## src/rtl/io_bus_event_responder.sv

```systemverilog
// IO-bus responder: ID/CTRL/STATUS/SCRATCH registers plus a timestamped
// button-press event FIFO that software drains by reading EVENT.
module io_bus_event_responder #(
   parameter logic [15:0] BASE_ADDR = 16'h0000,
   parameter int          DEPTH     = 16,
   parameter int          TS_DIV    = 50000,
   parameter logic [15:0] ID_VALUE  = 16'h4B31
) (
   input  logic        clk_clk,
   input  logic        reset_reset_n,
   input  logic        button_1_n,
   input  logic        button_2_n,
   input  logic [15:0] io_address,
   input  logic        io_bus_enable,
   input  logic [1:0]  io_byte_enable,
   input  logic        io_rw,
   input  logic [15:0] io_write_data,
   output logic [15:0] io_read_data,
   output logic        io_acknowledge,
   output logic        io_irq
);

   localparam int AW = $clog2(DEPTH);
   localparam int CW = AW + 1;
   localparam int PW = (TS_DIV > 1) ? $clog2(TS_DIV) : 1;

   typedef enum logic [1:0] {S_IDLE, S_ACK, S_WAIT} state_t;

   state_t         state_q;
   logic           ack_q;
   logic [15:0]    rdata_q;
   logic           irq_en_q;
   logic [15:0]    scratch_q;
   logic           ovf_q;
   logic           irq_q;
   logic [PW-1:0]  presc_q;
   logic [13:0]    ts_q;
   logic           b1_s1_q, b1_s2_q, b1_s3_q;
   logic           b2_s1_q, b2_s2_q, b2_s3_q;
   logic [AW-1:0]  wr_ptr_q, rd_ptr_q;
   logic [CW-1:0]  count_q, count_d;
   logic [15:0]    mem_q [DEPTH];

   logic           req, hit, wr_hit, rd_hit;
   logic [3:0]     off;
   logic           empty, full;
   logic           press1, press2, push, pop, clr, w1c, do_push, ovf_set;
   logic [15:0]    status, rdata_d;

   // Decode of the request sampled in IDLE
   assign req     = (state_q == S_IDLE) & io_bus_enable;
   assign hit     = (io_address[15:4] == BASE_ADDR[15:4]);
   assign off     = io_address[3:0];
   assign wr_hit  = req & hit & ~io_rw;
   assign rd_hit  = req & hit & io_rw;

   assign empty   = (count_q == '0);
   assign full    = (count_q == CW'(DEPTH));
   assign press1  = b1_s3_q & ~b1_s2_q;
   assign press2  = b2_s3_q & ~b2_s2_q;
   assign push    = press1 | press2;
   assign pop     = rd_hit & (off == 4'h6) & ~empty;
   assign clr     = wr_hit & (off == 4'h2) & io_byte_enable[0] & io_write_data[1];
   assign w1c     = wr_hit & (off == 4'h4) & io_byte_enable[1] & io_write_data[8];
   // A pop in the same cycle frees the slot, so a full FIFO can still accept
   assign do_push = push & ~clr & (~full | pop);
   assign ovf_set = push & ~clr & full & ~pop;

   always_comb begin
      status         = '0;
      status[CW-1:0] = count_q;
      status[8]      = ovf_q;
   end

   always_comb begin
      rdata_d = '0;
      if (hit) begin
         case (off)
            4'h0:    rdata_d = ID_VALUE;
            4'h2:    rdata_d = {15'b0, irq_en_q};
            4'h4:    rdata_d = status;
            4'h6:    rdata_d = empty ? 16'h0000 : mem_q[rd_ptr_q];
            4'h8:    rdata_d = scratch_q;
            default: rdata_d = '0;
         endcase
      end
   end

   always_comb begin
      count_d = count_q;
      if (do_push & ~pop)      count_d = count_q + CW'(1);
      else if (~do_push & pop) count_d = count_q - CW'(1);
   end

   always_ff @(posedge clk_clk or negedge reset_reset_n) begin
      if (!reset_reset_n) begin
         b1_s1_q <= 1'b1; b1_s2_q <= 1'b1; b1_s3_q <= 1'b1;
         b2_s1_q <= 1'b1; b2_s2_q <= 1'b1; b2_s3_q <= 1'b1;
      end else begin
         b1_s1_q <= button_1_n; b1_s2_q <= b1_s1_q; b1_s3_q <= b1_s2_q;
         b2_s1_q <= button_2_n; b2_s2_q <= b2_s1_q; b2_s3_q <= b2_s2_q;
      end
   end

   always_ff @(posedge clk_clk or negedge reset_reset_n) begin
      if (!reset_reset_n) begin
         presc_q <= '0;
         ts_q    <= '0;
      end else if (presc_q == PW'(TS_DIV - 1)) begin
         presc_q <= '0;
         ts_q    <= ts_q + 14'd1;
      end else begin
         presc_q <= presc_q + PW'(1);
      end
   end

   always_ff @(posedge clk_clk) begin
      if (do_push) mem_q[wr_ptr_q] <= {press2, press1, ts_q};
   end

   always_ff @(posedge clk_clk or negedge reset_reset_n) begin
      if (!reset_reset_n) begin
         wr_ptr_q <= '0;
         rd_ptr_q <= '0;
         count_q  <= '0;
      end else if (clr) begin
         wr_ptr_q <= '0;
         rd_ptr_q <= '0;
         count_q  <= '0;
      end else begin
         if (do_push) wr_ptr_q <= wr_ptr_q + AW'(1);
         if (pop)     rd_ptr_q <= rd_ptr_q + AW'(1);
         count_q <= count_d;
      end
   end

   // Set beats a same-cycle write-1-to-clear
   always_ff @(posedge clk_clk or negedge reset_reset_n) begin
      if (!reset_reset_n) begin
         ovf_q <= 1'b0;
         irq_q <= 1'b0;
      end else begin
         if (ovf_set)  ovf_q <= 1'b1;
         else if (w1c) ovf_q <= 1'b0;
         irq_q <= irq_en_q & ~empty;
      end
   end

   always_ff @(posedge clk_clk or negedge reset_reset_n) begin
      if (!reset_reset_n) begin
         state_q   <= S_IDLE;
         ack_q     <= 1'b0;
         rdata_q   <= '0;
         irq_en_q  <= 1'b0;
         scratch_q <= '0;
      end else begin
         case (state_q)
            S_IDLE: begin
               if (io_bus_enable) begin
                  state_q <= S_ACK;
                  ack_q   <= 1'b1;
                  rdata_q <= io_rw ? rdata_d : 16'h0000;
                  if (wr_hit && off == 4'h2 && io_byte_enable[0])
                     irq_en_q <= io_write_data[0];
                  if (wr_hit && off == 4'h8) begin
                     if (io_byte_enable[0]) scratch_q[7:0]  <= io_write_data[7:0];
                     if (io_byte_enable[1]) scratch_q[15:8] <= io_write_data[15:8];
                  end
               end
            end
            S_ACK: begin
               state_q <= S_WAIT;
               ack_q   <= 1'b0;
               rdata_q <= '0;
            end
            S_WAIT: begin
               if (!io_bus_enable) state_q <= S_IDLE;
            end
            default: begin
               state_q <= S_IDLE;
               ack_q   <= 1'b0;
               rdata_q <= '0;
            end
         endcase
      end
   end

   assign io_read_data   = rdata_q;
   assign io_acknowledge = ack_q;
   assign io_irq         = irq_q;

endmodule
```

## config.mk

```make
export PLATFORM = ihp-sg13g2
export DESIGN_NAME = io_bus_event_responder
export DESIGN_NICKNAME = d
export VERILOG_FILES = /design/src/rtl/io_bus_event_responder.sv
export SDC_FILE = /design/constraint.sdc
export NUM_CORES = 1
export LEC_CHECK = 0
export BUFFER_PORTS_ARGS = -buffer_cell sg13g2_buf_2
export CORE_ASPECT_RATIO = 1.75
export CORE_MARGIN = 30
export CORE_UTILIZATION = 45
export CTS_BUF_LIST = sg13g2_buf_8
export DETAILED_ROUTE_END_ITERATION = 10
export GPL_ROUTABILITY_DRIVEN = 0
export HOLD_SLACK_MARGIN = 0.05
export PLACE_DENSITY = 0.72
export SLEW_MARGIN = 20
export SYNTH_ARGS = -nofsm -noshare
export SYNTH_HDL_FRONTEND = slang
export SYNTH_SLANG_ARGS = --single-unit
```

## constraint.sdc

```tcl
create_clock -name clk_clk -period 1.94 [get_ports clk_clk]
set_clock_uncertainty 0.1 [all_clocks]
set_input_delay 0.194 -clock clk_clk [delete_from_list [all_inputs] [get_ports clk_clk]]
set_output_delay 0.194 -clock clk_clk [all_outputs]
set_load 0.01 [all_outputs]
```

==> impl_results.md <==
* Post-synthesis area per instance at 25.43 sq um
* Die area at 0.1000 sq mm
* Flop and latch count out of synthesis at 343
* Routed via count at 9922
* Leakage power total at 2106 nW
* Top-level port count at 58
* Worst slack, placed at -0.06703 ns
* Max-cap violation count at 0
* Status: completed
* Share of cells above drive strength 1 at 0.1199
* Initial antenna violation count at 0
* Metal3 Wirelength at 19960 microns
* Clock tree from TritonCTS: built
* Category of the most critical setup path: reg -> reg
* Number of hold-slack violations in the final timing report at 0
* Insertion delay of the later-clocked pin in the worst-skew pair at 0.31 ns
* Clock-pin slew of the registers on the worst-case setup and hold paths at 0.03 ns
* Site Rows at 88
* Setup repair after global routing missed its margin: false
* Metal2 Wirelength at 30860 microns
* Maximum level of the CTS H-tree at 3
* Post-layout net count at 1621
* Launching element type of the critical path: flop
* Peak supply drop at 6.884 mV
* Combined area of all synthesized cells at 0.02912 sq mm
* Gate Count Post-Synth at 1145
* Number of max-fanout violations in the final report at 0
* Ant. Diodes at 0
* Fill cells at 3302
* Worst Hold Margin at 0.09494 ns
* Prevailing post-synth register cell: sg13g2_dfrbpq_1
* Sink count of the clock tree at 343
* Number of global-route vias before repair at 10400
* Worst Path Arrival at 1.90 ns
* Highest-count cells in the layout ignoring fill and taps: sg13g2_dfrbpq_1, sg13g2_mux2_1, sg13g2_tiehi
* CP required at 2.03 ns
* Final routed wire length divided by cell count at 33.00 microns
* DRC violation count after routing at 0
* Beginning of the worst register-to-register path: count_q[3]
* Highest cell delay on the worst timing path at 0.21 ns
* Final HPWL DP at 40270 microns
* Effective utilization at floorplan at 0.4560
* Series of cell instances along the critical path: nor4_2, nor2b_2, or4_1, a221oi_1, buf_2, buf_2, nand3_1, buf_4, buf_4, mux2_1
* Number of cells traversed by the worst hold path at 0
* Largest fanout on the critical path at 8
* Number of DRC markers in iteration 0 at 671
* Clk buf depth at 3
* Most common cell after layout, fill and taps aside: sg13g2_dfrbpq_1
* Chip height at 396.5 microns
* Sequential cell area fraction in the yosys report at 0.5770
* PD cells at 467.9 mW/mm^2
* Util after Layout at 0.5251
* Hold path endpoint: b2_s2_q
* Number of max-slew violations in the final report at 0
* Final worst-path cycle share at 0.9347
* Start point of the worst hold path: b2_s1_q
* Post-Route Setup TNS at 0 ns
* Transition at the pin with the smallest max-transition slack at 0.3259 ns
* Maximum number of pins on one net before global-route repair at 9
* Metal4 Wirelength at 1483 microns
* Highest Clock Rate at 551.5 MHz
* Core Area at 0.06387 sq mm
* Number of iterations in the first detailed-routing pass at 4
* Post-layout power at 15.69 mW
* Port Buf Inserts at 57
* Chip width at 252.3 microns
* CP max-delay cell: sg13g2_dfrbpq_2
* Final setup violation count at 0
* Routed via count divided by cell count at 6.260
* Layout overhead on the synthesized area at 15.15%
* Register-to-register setup slack at 0.13 ns
* Crit. End Element: flop
* Total congestion overflow at 0
* Wire length of the first global-routing pass at 78640 microns
* Routed Antenna Nets at 0
* Minimum period implied by the final worst setup slack at 1.813 ns
* RR Endpoint: mem_q[0][3]
* Hold WC Path Type: reg -> reg
* Count of yosys warnings during synthesis at 1
* GR Util All Layers at 0.06787
* Final Routed Wirelength at 52300 microns
* Netlist cell types at 34
* Worst R2R Path Depth at 10
* Worst slew margin at 0.8700
* Well tap count at 0
* Cts bufs inserted at 52
* Cell at the root of the clock tree: sg13g2_buf_8
* Setup WS post-layout at 0.1266 ns
-- worst max-delay path by stage --
stage	from	end	slack (ns)	cells after the start
floorplan	io_address[7]	mem_q[5][10]	0.13	11
global placement	io_address[7]	mem_q[13][10]	-0.08	9
detailed placement	io_address[7]	mem_q[13][8]	-0.07	9
CTS	count_q[1]	mem_q[13][8]	0.05	8
global route	state_q[0]	mem_q[11][4]	0.003	9
finish	count_q[3]	mem_q[0][3]	0.13	10
-- what timing repair did --
action	4_1_cts	5_1_grt
resized for setup	0	4
endpoints found under the hold margin	21	0
setup endpoints to repair	0	186
hold buffers	20	0
setup buffers	0	6
-- cell type report --
class,instances,area (sq um),share of cell area
Clock inverter,1,5.443,0.0001623
Tie cell,256,1858,0.05541
Multi-Input combinational cell,654,10900,0.3250
Clock buffer,57,1344,0.04009
Timing Repair Buffer,245,2462,0.07342
Inverter,29,157.9,0.004707
Sequential cell,343,16810,0.5012
-- through the flow --
stage / area, sq um / instances
final: 33530 / 1585
after CTS: 33440 / 1579
after detailed placement: 31770 / 1501
after global placement: 31770 / 1501
after global routing: 33530 / 1585
after floorplan: 30970 / 1400
-- critical path, delay by kind of cell (launching register included) --
family,cells,cell delay [ns]
AO/OA/AOI/OAI,1,0.08
multiplexers,1,0.17
AND/OR/NAND/NOR,4,0.62
flip-flops,1,0.21
buffers and inverters,4,0.51
-- cell usage after synthesis, drive strengths merged (3+ instances only) --
cell | number | area, sq um
and3 | 5 | 63.50
a221oi | 7 | 101.6
a21oi | 14 | 127.0
o21ai | 26 | 235.9
and4 | 6 | 87.09
or2 | 3 | 27.22
dfrbpq | 343 | 16800
and2 | 16 | 145.2
nor3 | 7 | 63.50
xnor2 | 22 | 319.3
nor2b | 16 | 148.8
nand2 | 25 | 181.4
nand3 | 30 | 272.2
buf | 118 | 1259
mux2 | 289 | 5244
mux4 | 70 | 2667
inv | 29 | 157.9
nand2b | 16 | 145.2
xor2 | 13 | 188.7
nor4 | 13 | 163.3
nand4 | 16 | 174.2
nor2 | 34 | 246.8
a22oi | 21 | 227.8
-- sequential cells by signal, indices dropped and copies added (netlist names), 2 cells and up --
name	count
rd_ptr_q	4
state_q	2
io_read_data	16
mem_q	256
count_q	5
presc_q	16
wr_ptr_q	4
ts_q	14
scratch_q	16
-- power breakdown --
group | total (mW) | internal [mW] | switching (mW)
Combinational | 1.45 | 0.780 | 0.668
Sequential | 10.3 | 10.1 | 0.196
Clock | 3.90 | 2.16 | 1.74
-- kinds of logic after synthesis --
family	count (synthesis)	synth area share
buf+inv	147	0.04866
compound gates	69	0.02421
flops	343	0.5770
other cells	1	0.0002492
mux	359	0.2716
simple gates	191	0.06081
xor+xnor	35	0.01744
-- routing by layer --
metal   GRT usage  up-vias  share of wire
Metal5          0        -              0
Metal4   0.001616        0          0.028
Metal3    0.09056      196           0.38
Metal2     0.1902     4622           0.59
Metal1          -     5104              -
No activity file was read; power rests on OpenSTA's default activity.
